<file path="src/rtl/ram_bus_bridge_pkg.sv">
// Shared definitions for the core-RAM to valid/ready bus bridge:
// field widths, FSM state codes and the request record.
package ram_bus_bridge_pkg;

   localparam int ADDR_W = 32;
   localparam int DATA_W = 32;
   localparam int STRB_W = 4;

   localparam logic [STRB_W-1:0] RAM_STRB_ALL = 4'hF;

   localparam logic [1:0] ST_IDLE = 2'd0;
   localparam logic [1:0] ST_REQ  = 2'd1;
   localparam logic [1:0] ST_RESP = 2'd2;
   localparam logic [1:0] ST_DONE = 2'd3;

   typedef struct packed {
      logic              write;
      logic [STRB_W-1:0] strb;
      logic [ADDR_W-1:0] addr;
      logic [DATA_W-1:0] wdata;
   } bus_req_t;

   // The bus is word addressed; byte lanes are selected by the strobes.
   function automatic logic [ADDR_W-1:0] word_addr(input logic [ADDR_W-1:0] byte_addr);
      return {byte_addr[ADDR_W-1:2], 2'b00};
   endfunction

endpackage

</file>
<file path="src/rtl/ram_bus_bridge_if.sv">
// External request/response bus: valid/ready request channel plus a
// single-cycle response strobe that may arrive after any number of wait states.
interface ram_bus_bridge_if;
   import ram_bus_bridge_pkg::*;

   logic              bus_req_valid;
   logic              bus_req_ready;
   logic              bus_req_write;
   logic [STRB_W-1:0] bus_req_strb;
   logic [ADDR_W-1:0] bus_req_addr;
   logic [DATA_W-1:0] bus_req_wdata;
   logic              bus_resp_valid;
   logic [DATA_W-1:0] bus_resp_rdata;

   modport master (
      output bus_req_valid, bus_req_write, bus_req_strb, bus_req_addr, bus_req_wdata,
      input  bus_req_ready, bus_resp_valid, bus_resp_rdata
   );

   modport slave (
      input  bus_req_valid, bus_req_write, bus_req_strb, bus_req_addr, bus_req_wdata,
      output bus_req_ready, bus_resp_valid, bus_resp_rdata
   );

endinterface

</file>
<file path="src/rtl/ram_bus_bridge_timeout_counter.sv">
// Response-wait counter; tc flags the last cycle the bridge is willing to wait.
module ram_bus_bridge_timeout_counter #(
   parameter int TIMEOUT_CYCLES = 255
) (
   input  logic clk,
   input  logic rst,
   input  logic clear,
   input  logic enable,
   output logic tc
);

   localparam int CNT_W = $clog2(TIMEOUT_CYCLES + 1);
   localparam logic [CNT_W-1:0] TC_VALUE = CNT_W'(TIMEOUT_CYCLES - 1);

   logic [CNT_W-1:0] count_reg;

   always_ff @(posedge clk) begin
      if (rst || clear) begin
         count_reg <= '0;
      end else if (enable) begin
         count_reg <= count_reg + 1'b1;
      end
   end

   assign tc = (count_reg == TC_VALUE);

endmodule

</file>
<file path="src/rtl/ram_bus_bridge.sv">
// Turns the core's single-cycle RAM port into a wait-state tolerant bus
// access, stalling the core until the response (or a timeout) completes it.
module ram_bus_bridge
   import ram_bus_bridge_pkg::*;
#(
   parameter int                TIMEOUT_CYCLES = 255,
   parameter logic [DATA_W-1:0] ERR_DATA       = 32'hDEADBEEF
) (
   input  logic              clk,
   input  logic              rst,
   input  logic              ram_en,
   input  logic [STRB_W-1:0] ram_write_en,
   input  logic [ADDR_W-1:0] ram_addr,
   input  logic [DATA_W-1:0] ram_write_data,
   output logic [DATA_W-1:0] ram_read_data,
   output logic              core_stall,
   ram_bus_bridge_if.master  bus,
   output logic              bus_error
);

   logic [1:0]        state_reg;
   logic [1:0]        state_next;
   bus_req_t          req_reg;
   logic [DATA_W-1:0] rdata_reg;
   logic              error_reg;

   logic handshake;
   logic resp_hit;
   logic timeout_tc;
   logic timeout_en;
   logic timeout_fire;

   assign handshake    = (state_reg == ST_REQ) && bus.bus_req_ready;
   assign resp_hit     = (state_reg == ST_RESP) && bus.bus_resp_valid;
   assign timeout_en   = (state_reg == ST_RESP) && !bus.bus_resp_valid && !timeout_tc;
   // A response landing on the terminal cycle takes priority over the timeout.
   assign timeout_fire = (state_reg == ST_RESP) && !bus.bus_resp_valid && timeout_tc;

   ram_bus_bridge_timeout_counter #(
      .TIMEOUT_CYCLES(TIMEOUT_CYCLES)
   ) u_timeout (
      .clk    (clk),
      .rst    (rst),
      .clear  (handshake),
      .enable (timeout_en),
      .tc     (timeout_tc)
   );

   always_comb begin
      state_next = state_reg;
      case (state_reg)
         ST_IDLE: if (ram_en) state_next = ST_REQ;
         ST_REQ:  if (bus.bus_req_ready) state_next = ST_RESP;
         ST_RESP: if (resp_hit || timeout_fire) state_next = ST_DONE;
         default: state_next = ST_IDLE;
      endcase
   end

   always_ff @(posedge clk) begin
      if (rst) begin
         state_reg <= ST_IDLE;
      end else begin
         state_reg <= state_next;
      end
   end

   // Core inputs are captured only in IDLE so the core may change them freely while stalled.
   always_ff @(posedge clk) begin
      if (rst) begin
         req_reg   <= '0;
         rdata_reg <= '0;
         error_reg <= 1'b0;
      end else begin
         if ((state_reg == ST_IDLE) && ram_en) begin
            req_reg.write <= |ram_write_en;
            req_reg.strb  <= (|ram_write_en) ? ram_write_en : RAM_STRB_ALL;
            req_reg.addr  <= word_addr(ram_addr);
            req_reg.wdata <= ram_write_data;
         end
         if (resp_hit) begin
            rdata_reg <= bus.bus_resp_rdata;
         end else if (timeout_fire) begin
            rdata_reg <= ERR_DATA;
            error_reg <= 1'b1;
         end
      end
   end

   assign core_stall = ((state_reg == ST_IDLE) && ram_en) ||
                       (state_reg == ST_REQ) || (state_reg == ST_RESP);

   assign bus.bus_req_valid = (state_reg == ST_REQ);
   assign bus.bus_req_write = req_reg.write;
   assign bus.bus_req_strb  = req_reg.strb;
   assign bus.bus_req_addr  = req_reg.addr;
   assign bus.bus_req_wdata = req_reg.wdata;

   assign ram_read_data = rdata_reg;
   assign bus_error     = error_reg;

endmodule

</file>
<file path="src/flat_wrapper.sv">
// flat-port wrapper written by rule: the top's interface ports become plain ports
module ram_bus_bridge_flat import ram_bus_bridge_pkg::*;
#(
   parameter int                TIMEOUT_CYCLES = 255,
   parameter logic [DATA_W-1:0] ERR_DATA       = 32'hDEADBEEF
)
  (clk, rst, ram_en, ram_write_en, ram_addr, ram_write_data, ram_read_data, core_stall, bus_error, bus_bus_req_valid, bus_bus_req_write, bus_bus_req_strb, bus_bus_req_addr, bus_bus_req_wdata, bus_bus_req_ready, bus_bus_resp_valid, bus_bus_resp_rdata);
  ram_bus_bridge_if bus_i ();
  input  logic clk;
  input  logic rst;
  input  logic ram_en;
  input  logic [STRB_W-1:0] ram_write_en;
  input  logic [ADDR_W-1:0] ram_addr;
  input  logic [DATA_W-1:0] ram_write_data;
  output logic [DATA_W-1:0] ram_read_data;
  output logic core_stall;
  output logic bus_error;
  output wire logic [$bits(bus_i.bus_req_valid)-1:0] bus_bus_req_valid;
  output wire logic [$bits(bus_i.bus_req_write)-1:0] bus_bus_req_write;
  output wire logic [$bits(bus_i.bus_req_strb)-1:0] bus_bus_req_strb;
  output wire logic [$bits(bus_i.bus_req_addr)-1:0] bus_bus_req_addr;
  output wire logic [$bits(bus_i.bus_req_wdata)-1:0] bus_bus_req_wdata;
  input wire logic [$bits(bus_i.bus_req_ready)-1:0] bus_bus_req_ready;
  input wire logic [$bits(bus_i.bus_resp_valid)-1:0] bus_bus_resp_valid;
  input wire logic [$bits(bus_i.bus_resp_rdata)-1:0] bus_bus_resp_rdata;
  assign bus_bus_req_valid = bus_i.bus_req_valid;
  assign bus_bus_req_write = bus_i.bus_req_write;
  assign bus_bus_req_strb = bus_i.bus_req_strb;
  assign bus_bus_req_addr = bus_i.bus_req_addr;
  assign bus_bus_req_wdata = bus_i.bus_req_wdata;
  assign bus_i.bus_req_ready = bus_bus_req_ready;
  assign bus_i.bus_resp_valid = bus_bus_resp_valid;
  assign bus_i.bus_resp_rdata = bus_bus_resp_rdata;
  ram_bus_bridge #(.TIMEOUT_CYCLES(TIMEOUT_CYCLES), .ERR_DATA(ERR_DATA)) u_core (.clk(clk), .rst(rst), .ram_en(ram_en), .ram_write_en(ram_write_en), .ram_addr(ram_addr), .ram_write_data(ram_write_data), .ram_read_data(ram_read_data), .core_stall(core_stall), .bus(bus_i), .bus_error(bus_error));
endmodule
</file>
<file path="config.mk">
export PLATFORM = asap7
export DESIGN_NAME = ram_bus_bridge_flat
export DESIGN_NICKNAME = d
export VERILOG_FILES = /design/src/rtl/ram_bus_bridge_pkg.sv /design/src/rtl/ram_bus_bridge_if.sv /design/src/rtl/ram_bus_bridge_timeout_counter.sv /design/src/rtl/ram_bus_bridge.sv /design/src/flat_wrapper.sv
export SDC_FILE = /design/constraint.sdc
export NUM_CORES = 1
export LEC_CHECK = 0
export BUFFER_PORTS_ARGS = -buffer_cell BUFx2_ASAP7_75t_R
export CAP_MARGIN = 20
export CORE_ASPECT_RATIO = 0.7
export CORE_MARGIN = 2
export CORE_UTILIZATION = 40
export CORNER = TC
export DETAILED_ROUTE_END_ITERATION = 8
export HOLD_SLACK_MARGIN = 10.0
export MAX_ROUTING_LAYER = M5
export PLACE_DENSITY = 0.68
export SLEW_MARGIN = 20
export SYNTH_ARGS = -nofsm -noshare
export SYNTH_HDL_FRONTEND = slang
export SYNTH_SLANG_ARGS = --single-unit
</file>
<file path="constraint.sdc">
# times in ps, capacitances in fF
create_clock -name clk -period 285 [get_ports clk]
set_input_delay 28.5 -clock clk [delete_from_list [all_inputs] [get_ports clk]]
set_output_delay 28.5 -clock clk [all_outputs]
set_load 5 [all_outputs]
</file>
# Word-level counts from Yosys, hierarchy flattened
# Cells that the tools add are included.
# op_classes
n_addsub	1
eq_ne	6
mux	7
bitwise	1
reduce_logical	17
# ops
operator	count
$mux 32	2
$add 8x1->8 const B	1
$eq 8x8->1 const B	1
$logic_and 1x1->1	6
$mux 2	3
$pmux 2 s3	1
$logic_or 1x1->1	4
$mux 4	1
$ne 2x2->1 const B	2
$reduce_or 4->1	1
$reduce_and 3->1	1
$eq 2x1->1 const B	1
$eq 2x2->1 const B	1
$logic_not 1->1	2
$logic_not 2->1	1
$ne 2x1->1 const B	1
$reduce_and 2->1	1
$reduce_bool 2->1	1
$not 1->1	1
# word_totals
ff_bits	110
output_inout_bits	104
elab_cells	40

# Longest topological paths before layout
# Gate-level depths: netlist of the first run.
# logic_depth
ltp_word	6
ltp_mapped	7
ltp_nobuf	4

# Hierarchy
# Synthesis of the first run repeated with hierarchy kept, for this count alone.
# unflattened
cells_unflattened	515
area_unflattened_um2	66.222
# modules_own_cells
mod	instances	cells_each	area_per_inst_um2	seq_area_each_um2
ram_bus_bridge	1	479	61.134	29.743
ram_bus_bridge_timeout_counter	1	36	5.088	2.333

# Worst setup path before layout of the first run
# OpenSTA, ideal clock, no wires.
# synth_path
path_type	register to register
start	register u_core.state_reg[0]
end	register u_core.rdata_reg[13], in the netlist u_core.ram_read_data[13]
arrival_ps	238.4
required_ps	263.5
slack_ps	25.1
stages_incl_launch_ff	8
period_less_slack_ps	259.9
path_cell_list	DFFHQNx1 > INVx1 > OR3x1 > BUFx2 > OR2x2 > BUFx6f > BUFx12f > AOI21x1
# synth_via
elab_chain_cells	4
word_cells_on_any_way	6
cone_classes	eq/ne (1); mux (1); reduce/logical (4)
# synth_lines
element	line	source
start: declaration	ram_bus_bridge.sv:21	logic [1:0] state_reg;
start signal: assignment	ram_bus_bridge.sv:63	state_reg <= state_next;
$eq 2x2->1 (*)	ram_bus_bridge.sv:34, ram_bus_bridge.sv:37	
$logic_and 1x1->1 (2 in a row)	ram_bus_bridge.sv:37	assign timeout_fire = (state_reg == ST_RESP) && !bus.bus_resp_valid && timeout_tc;
$reduce_bool 2->1 (no source line)	-	
end signal: assignment	ram_bus_bridge.sv:81	rdata_reg <= bus.bus_resp_rdata;
end: declaration	ram_bus_bridge.sv:24	logic [DATA_W-1:0] rdata_reg;
# Every way passes the cells marked *; elsewhere a longest branch is shown, timed or not.
# A chain may end at the register's enable or synchronous reset.

# Worst setup path after layout of the first run
# layout_path
start	register u_core.state_reg[1]
end	register u_core.rdata_reg[22], in the netlist u_core.ram_read_data[22]
# The elaborated chain is that of the path after synthesis.

==> results of run 1 <==
## cell usage in the layout (no fill, tap or decap)
cell        n
BUFx10      3
BUFx4f      1
OA21x2     28
AND4x1      1
DFFHQNx1  110
XOR2x2      2
INVx5       1
INVx3       1
NOR2x1      2
BUFx2     383
BUFx3      11
OR2x2       2
INVx2       2
OR4x1      21
BUFx6f      7
AO21x1      4
AO221x1     5
NOR3x1      1
TIELOx1     2
AND3x1      6
BUFx4       9
INVx1     114
AOI21x1    16
OA211x2    72
BUFx24      1
OAI21x1    19
NAND2x1    71
AND2x2     13
OR3x1       6
OR5x1       3
## repair_timing
| action | 4_1_cts | 5_1_grt |
|---|---|---|
| hold endpoints to repair | 105 | 15 |
| endpoints found under the setup margin | 0 | 1 |
| resized for setup | 0 | 1 |
| hold buffers | 164 | 15 |
| setup buffers | 0 | 0 |
## cells by family after synthesis
kind of cell | after synthesis | synth area share, %
other cells | 1 | 0.0635
buf+inv | 157 | 12.4
xor+xnor | 2 | 0.465
simple gates | 126 | 16.7
flops | 110 | 46.5
compound gates | 144 | 23.8
## layer usage
| metal | global-route usage (%) | part of all wire [%] |
|---|---|---|
| M2 | 16.3 | 36 |
| M3 | 15.1 | 46 |
| M4 | 3.60 | 11 |
| M5 | 3.40 | 6.6 |
| M6 | - | 0 |
| M7 | - | 0 |
## final timing paths
check	startpoint	to	slack, ps	depth (start not counted)
worst max register to register	u_core.state_reg[1]$_SDFFE_PP0P_	u_core.ram_read_data[22]$_SDFFE_PP0P_	10	6
worst min-delay path	bus_bus_resp_rdata[5]	u_core.ram_read_data[5]$_SDFFE_PP0P_	13	4
worst max-delay path	u_core.state_reg[1]$_SDFFE_PP0P_	u_core.ram_read_data[22]$_SDFFE_PP0P_	10	6
worst min register to register	u_core.bus_error$_SDFFE_PP0P_	u_core.bus_error$_SDFFE_PP0P_	67	2
## power by group through the flow
stage	clock network (mW)	registers [mW]	logic, mW
2_1_floorplan	0	0.539	0.184
6_report	0.296	0.522	0.301
5_1_grt	0.314	0.524	0.313
3_5_place_dp	0	0.541	0.258
4_1_cts	0.303	0.522	0.297
3_3_place_gp	0	0.541	0.257
## worst min-delay path: stages
cell     delay, ps
BUFx2           14
OR4x1           16
OAI21x1          8
AOI21x1         11
## final cells by class
class / instances / area (µm²)
fillers: 823 / 68.5
flip-flops and latches: 110 / 32.1
repair buffers: 401 / 29.9
multi-input cells: 272 / 28.2
inverters: 116 / 5.10
well taps: 80 / 2.33
clock buffers: 14 / 2.08
clock inverters: 2 / 0.175
tie cells: 2 / 0.0875
## cell usage after synthesis
library cell    n  area, µm²
AND2x2         13       1.14
AND3x1          6      0.525
AND4x1          1      0.102
AO21x1          4      0.350
AO221x1         5      0.729
AOI21x1        16       1.87
BUFx12f         1      0.262
BUFx2          30       2.19
BUFx3           5      0.437
BUFx4f          4      0.467
BUFx6f          1      0.146
DFFHQNx1      110       32.1
INVx1         116       5.07
NAND2x1        71       6.21
NOR2x1          2      0.175
NOR3x1          1      0.160
OA211x2        72       8.40
OA21x2         28       2.86
OAI21x1        19       2.22
OR2x2           2      0.175
OR3x1           6      0.525
OR4x1          21       2.14
OR5x1           3      0.350
TIELOx1         1     0.0437
XOR2x2          2      0.321
## per-stage QoR
stage / instance area, µm² / hold WS (ps) / worst slack (ps)
after global placement: 84.7 / 64.3 / 20.8
after CTS: 98.9 / 7.98 / 11.3
after global routing: 100 / 10.1 / 1.00
final: 100 / 12.9 / 9.91
after floorplan: 69.0 / 38.9 / 25.1
after detailed placement: 84.7 / 64.5 / 18.3
==> results.json, run 1 <==
{
  "htreeDepth": 3,
  "postRouteAntennaNets": 0,
  "cp-start-kind": "flip-flop",
  "worstSetupEndpointType": "flip-flop",
  "path_buf_inv": 3,
  "p_comb_share_pct": 26.9,
  "dieArea_um2": 295,
  "finalMaxSlewViolations": 0,
  "numPortBuffers": 204,
  "fp-row-count": 40,
  "synth_cells": 540,
  "cellPowerDensity_nw_per_um2": 11200,
  "layout.cells.non_filler": 997,
  "cp_common_cell": "BUFx3",
  "swShare_pct": 29.7,
  "clock_latency_ps": 66,
  "max_freq_mhz": 3640,
  "period_minus_slack_ps": 275,
  "cts-buffers-inserted": 9,
  "critPathSlowestCell": "DFFHQNx1",
  "floorplan.io_pins": 209,
  "seqPwrFrac_pct": 46.6,
  "p_total_mw": 1.12,
  "clock_power_share_pct": 26.5,
  "wl_m3_um": 914,
  "status": "finished clean",
  "syn_to_final_growth_pct": 45.1,
  "wl_per_cell_um": 1.99,
  "ys_seq_area_share_pct": 46.5,
  "p_int_uw": 786,
  "fin_util_pct": 59.3,
  "antenna_cells": 0,
  "skew_ps": 4.04,
  "track_usage_pct": 10.2,
  "ys_seq_elements": 110,
  "cpPeakStageDelay_ps": 58,
  "grt_pass1_wl_um": 3020,
  "min_period_over_period_pct": 96.5,
  "via_per_inst": 6.24,
  "drc": 0,
  "p_switching_uw": 333,
  "yosys_warnings": 1,
  "crit_family": "buffers and inverters",
  "crit_fanout": 26,
  "worst_slew_pin_slew_ps": 111,
  "routedLengthm2_um": 722,
  "hpwlAfterDp_um": 1400,
  "clock_sinks": 110,
  "worstPathCellList": "BUFx3 > OR3x1 > BUFx3 > OA211x2 > OA21x2 > BUFx2",
  "grt_pass1_vias": 5955,
  "clk_pin_slew_worst_paths_ps": 31,
  "grt_max_degree": 44,
  "cts_max_path_buffers": 2,
  "slew_headroom_pct": 65.5,
  "crit_type": "reg -> reg",
  "fp.dieW_um": 19.7,
  "cp.required_ps": 350,
  "start_util_pct": 40.9,
  "globalplace.congestion": 0.620,
  "vias": 6221,
  "syn_area_um2": 68.9,
  "finalSetupTns_ps": 0,
  "cts_tree": "done",
  "p_leak_nw": 92.2,
  "grt_overflow": 0,
  "final-hold-violation-count": 0,
  "placed_cells": 802,
  "m4WireLength_um": 212,
  "synth_cell_type_count": 25,
  "setup_violations": 0,
  "grt_setup_unrepaired": "false",
  "arrival_ps": 340,
  "hp-class": "in -> reg",
  "drt-initial-drc-count": 218,
  "syn_avg_cell_area_um2": 0.128,
  "nNetsFinal": 1017,
  "wl_um": 1980,
  "core_um2": 169,
  "die_h_um": 15.0,
  "ir_drop_mv": 5.12,
  "drt_first_pass_iters": 3,
  "cts-root-buf": "BUFx4",
  "layout-drive-gt1-share_pct": 58.5,
  "cap_violations": 0
}
No activity file was read; power rests on OpenSTA's default activity.
==> run 2, diff against run 1 <==
PLACE_DENSITY = 0.71   (was 0.68)
==> results.json, run 2 (synthesis results as in run 1) <==
{
  "dieArea_um2": 295,
  "postRouteAntennaNets": 0,
  "drt_first_pass_iters": 6,
  "clock_sinks": 110,
  "htreeDepth": 3,
  "critPathSlowestCell": "DFFHQNx1",
  "max_freq_mhz": 3690,
  "finalSetupTns_ps": 0,
  "grt_overflow": 0,
  "final_common_cell": "BUFx2",
  "globalplace.congestion": 0.605,
  "layout-drive-gt1-share_pct": 58.5,
  "finalMaxSlewViolations": 0,
  "cts_max_path_buffers": 2,
  "clock_latency_ps": 66,
  "skew_ps": 4.48,
  "fp.dieW_um": 19.7,
  "whs_path_depth": 5,
  "ir_drop_mv": 4.33,
  "antenna_cells": 0,
  "final-hold-violation-count": 0,
  "hp-class": "in -> reg",
  "syn_to_final_growth_pct": 44.8,
  "cp-start-kind": "flip-flop",
  "die_h_um": 15.0,
  "crit_cells": 5,
  "grt_pass1_vias": 6096,
  "cts-buffers-inserted": 9,
  "arrival_ps": 242,
  "fillers": 820,
  "cap_violations": 0,
  "drt-initial-drc-count": 216,
  "clk_pin_slew_worst_paths_ps": 30,
  "cellPowerDensity_nw_per_um2": 10900,
  "ff2ff_setup_slack_ps": 17,
  "period_minus_slack_ps": 271,
  "setup_violations": 0,
  "status": "finished clean",
  "cpPeakStageDelay_ps": 62,
  "r2r_cells": 4,
  "worstSetupEndpointType": "primary output",
  "layout_common_cells": "383 x BUFx2, 114 x INVx1, 110 x DFFHQNx1, 72 x OA211x2, 71 x NAND2x1",
  "hpwlAfterDp_um": 1410,
  "m4WireLength_um": 223,
  "crit_fanout": 13,
  "wl_per_cell_um": 1.98,
  "track_usage_pct": 10.3,
  "cts_tree": "done",
  "floorplan.io_pins": 209,
  "wl_um": 1980,
  "routedLengthm2_um": 700,
  "min_period_over_period_pct": 95.0,
  "crit_type": "reg -> out",
  "drc": 0,
  "wl_m3_um": 916,
  "crit_family": "buffers and inverters",
  "worstPathCellList": "INVx2 > BUFx6f > OR3x1 > OA21x2 > BUFx2",
  "core_um2": 169,
  "via_per_inst": 6.16,
  "p_leak_nw": 91.5,
  "start_util_pct": 40.9,
  "grt_pass1_wl_um": 3040,
  "vias": 6151,
  "grt_max_degree": 66,
  "worst_slew_pin_slew_ps": 116,
  "path_buf_inv": 3,
  "fp-row-count": 40,
  "cp.required_ps": 257,
  "grt_setup_unrepaired": "false",
  "dp_slack_ps": 19.6,
  "slew_headroom_pct": 63.7,
  "numPortBuffers": 204,
  "setup_ws_ps": 14.2,
  "nNetsFinal": 1018,
  "cts-root-buf": "BUFx4"
}
[run 2: cell types whose count changed in the layout (fill, tap and decap cells not counted)]
cell and change:
BUFx3 +2, BUFx10 -3, BUFx6f +1, INVx6 +1
[run 2: routing by layer]
layer,track usage [%],part of all wire (%)
M2,16.0,35
M5,3.65,7.1
M4,3.93,11
M3,15.2,46
M7,-,0
M6,-,0
[run 2: metrics by stage]
stage	std cells	util, %	hold slack (ps)	total power, mW	cell area (µm²)
after global placement	804	50.3	64.3	0.798	84.9
final	998	59.2	14.3	1.09	99.8
after global routing	998	59.2	10.0	1.12	99.8
after floorplan	541	-	38.9	0.723	69.0
after detailed placement	804	50.3	64.5	0.801	84.9
after CTS	985	58.7	9.66	1.09	98.9
[run 2: worst min-delay path: stages]
cell and delay, ps:
BUFx2 15, BUFx2 18, INVx1 7, AO221x1 22, INVx1 7
[run 2: final cells by class]
class                   count  area [µm²]  area share [%]
well taps                  80        2.33            2.34
multi-input cells         272        28.2            28.3
flip-flops and latches    110        32.1            32.1
inverters                 116        5.10            5.11
repair buffers            402        30.1            30.1
clock buffers              13        1.62            1.62
clock inverters             3       0.292           0.292
tie cells                   2      0.0875          0.0876
[run 2: timing repair]
item | 4_1_cts | 5_1_grt
cloned | 0 | 1
resized for setup | 3 | 1
hold buffers | 165 | 11
setup buffers | 0 | 1
hold endpoints to repair | 96 | 11
pin swaps | 0 | 0
endpoints found under the setup margin | 1 | 1
[run 2: power breakdown]
group / total, mW / internal (mW) / leakage (nW) / switching [mW]
sequential: 0.522 / 0.500 / 24.6 / 0.0219
clock: 0.264 / 0.112 / 2.42 / 0.152
combinational: 0.304 / 0.143 / 64.5 / 0.162
total: 1.09 / 0.754 / 91.5 / 0.335
[run 2: path summary, 6_finish.rpt]
path,start,to
min reg2reg,u_core.ram_read_data[2]$_SDFFE_PP0P_,u_core.ram_read_data[2]$_SDFFE_PP0P_
max,u_core.state_reg[0]$_SDFFE_PP0P_,core_stall
min,ram_write_en[2],u_core.bus.bus_req_strb[2]$_SDFFE_PP0P_
max reg2reg,u_core.u_timeout.count_reg[4]$_SDFFE_PP0P_,u_core.ram_read_data[13]$_SDFFE_PP0P_
==> run 3, diff against run 2 <==
SYNTH_HIERARCHICAL = 1   (was unset)
SYNTH_MINIMUM_KEEP_SIZE = 0   (was unset)
==> results.json, run 3 <==
{
  "cts_max_path_buffers": 2,
  "worstSetupEndpointType": "flip-flop",
  "start_util_pct": 41.2,
  "finalSetupTns_ps": -17.4,
  "syn_to_final_growth_pct": 42.2,
  "nNetsFinal": 939,
  "grt_setup_unrepaired": "true",
  "vias": 5731,
  "wl_m3_um": 775,
  "clock_latency_ps": 67,
  "cts-buffers-inserted": 9,
  "synth_top_area_cell": "DFFHQNx1",
  "layout-drive-gt1-share_pct": 65.4,
  "synthTopCellsByCount": "110 x DFFHQNx1, 108 x INVx1, 80 x OA211x2, 63 x OR2x2, 27 x BUFx2",
  "min_period_over_period_pct": 104,
  "cp_common_cell": "INVx2",
  "worst_slew_pin_slew_ps": 111,
  "syn_area_um2": 66.2,
  "max_freq_mhz": 3380,
  "ys.flop_type": "DFFHQNx1",
  "wl_um": 1860,
  "via_per_inst": 6.25,
  "whs_ps": 15.5,
  "cts_tree": "done",
  "numPortBuffers": 204,
  "period_minus_slack_ps": 296,
  "synthMostInstantiatedCell": "DFFHQNx1",
  "ys_seq_area_share_pct": 48.4,
  "m4WireLength_um": 235,
  "grt_pass1_wl_um": 2690,
  "synth_cells": 515,
  "dieArea_um2": 286,
  "crit_family": "simple AND/OR/NAND/NOR gates",
  "crit_fanout": 4,
  "setup_ws_ps": -10.6,
  "synth_area_leaders": "DFFHQNx1 48%, OA211x2 14%, OR2x2 8.3%",
  "postRouteAntennaNets": 0,
  "final_common_cell": "BUFx2",
  "cpPeakStageDelay_ps": 59,
  "core_um2": 161,
  "path_buf_inv": 3,
  "drt_first_pass_iters": 4,
  "fillers": 760,
  "critPathSlowestCell": "DFFHQNx1",
  "violations": "negative setup slack",
  "yosys_warnings": 34,
  "p_leak_nw": 92.8,
  "grt_pass1_vias": 5304,
  "synth_async_sr_flop_share_pct": 0,
  "syn_avg_cell_area_um2": 0.129,
  "fp-row-count": 39,
  "clock_sinks": 110,
  "cp-start-kind": "flip-flop",
  "die_h_um": 14.8,
  "routedLengthm2_um": 691,
  "skew_ps": 4.79,
  "track_usage_pct": 9.62,
  "slew_headroom_pct": 65.3,
  "crit_type": "reg -> reg",
  "ys_seq_elements": 110,
  "cts-root-buf": "BUFx4",
  "hpwlAfterDp_um": 1360,
  "floorplan.io_pins": 209,
  "arrival_ps": 352,
  "hp-class": "in -> reg",
  "status": "complete, but fails checks",
  "fp.dieW_um": 19.4,
  "htreeDepth": 3,
  "drt-initial-drc-count": 221,
  "finalMaxSlewViolations": 0,
  "cp.required_ps": 341,
  "synth_cell_type_count": 25,
  "wl_per_cell_um": 2.03,
  "final-hold-violation-count": 0,
  "synth_top_area_share_pct": 48.4,
  "globalplace.congestion": 0.585,
  "ir_drop_mv": 4.56,
  "top_layer_used": "M5",
  "worstPathCellList": "OR2x2 > OR4x2 > INVx2 > OR4x1 > INVx1 > INVx2 > OR5x1 > XOR2x2 > AND2x4",
  "cellPowerDensity_nw_per_um2": 11800,
  "antenna_cells": 0,
  "p_total_mw": 1.11,
  "drc": 0,
  "setup_violations": 2,
  "layout_common_cells": "315 x BUFx2, 110 x DFFHQNx1, 105 x INVx1, 80 x OA211x2, 63 x OR2x2",
  "grt_max_degree": 56,
  "grt_overflow": 0,
  "clk_pin_slew_worst_paths_ps": 31,
  "cap_violations": 0
}
==> run 3: what timing repair did <==
item / in CTS / in global routing
pin swaps: 6 / 6
hold buffers: 69 / 41
setup buffers: 4 / 3
hold endpoints to repair: 62 / 41
gates resized for setup: 0 / 5
cloned: 0 / 1
setup endpoints to repair: 22 / 26
==> run 3: worst min-delay path, cell delays in order <==
cell    delay, ps
BUFx2          15
BUFx2          17
AND2x2         18
OA21x2         22
==> run 3: path summary, 6_finish.rpt <==
check | start | to | slack (ps) | cells after the start
worst max register to register | u_core/u_timeout/count_reg[2]$_SDFFE_PP0P_ | u_core/u_timeout/count_reg[5]$_SDFFE_PP0P_ | -11 | 9
worst max-delay path | u_core/u_timeout/count_reg[2]$_SDFFE_PP0P_ | u_core/u_timeout/count_reg[5]$_SDFFE_PP0P_ | -11 | 9
worst min-delay path | bus_bus_resp_rdata[20] | u_core/ram_read_data[20]$_SDFFE_PP0P_ | 16 | 4
worst min register to register | u_core/u_timeout/count_reg[7]$_SDFFE_PP0P_ | u_core/u_timeout/count_reg[7]$_SDFFE_PP0P_ | 68 | 2
==> run 3: power breakdown <==
group | internal [mW] | leakage (nW) | switching (mW)
clock network | 0.168 | 3.48 | 0.150
registers | 0.501 | 24.6 | 0.0103
logic | 0.130 | 64.7 | 0.151
==> run 3: layout make-up <==
class	count	area (µm²)	share of cell area (%)
multi-input cells	257	26.5	28.1
flip-flops and latches	110	32.1	34.1
repair buffers	344	25.9	27.5
inverters	110	4.88	5.19
tie cells	2	0.0875	0.0929
clock inverters	1	0.117	0.124
clock buffers	15	2.39	2.54
well taps	78	2.27	2.41
==> run 3: kinds of logic (layout without fill, tap and decap cells) <==
kind of cell	count (synthesis)	count (layout)	synth area share, %
flops	110	110	48.4
simple gates	148	148	21.1
compound gates	107	107	18.3
buf+inv	147	470	11.6
other cells	1	2	0.0661
xor+xnor	2	2	0.484
==> run 3: through the flow <==
stage                     std cells  area (µm²)  utilization, %  setup slack [ps]
final                           917        94.2            58.5             -10.6
after floorplan                 516        66.7               -             -35.9
after CTS                       872        90.7            56.4             -9.14
after detailed placement        783        82.8            51.5             -28.4
after global placement          783        82.8            51.5             -24.4
after global routing            917        94.2            58.5             -18.3
==> run 3: metal layers <==
layer	global-route usage [%]	vias up
M1	-	2305
M2	15.7	2911
M3	12.9	391
M4	4.37	124
M5	3.65	0
M6	-	0
M7	-	-
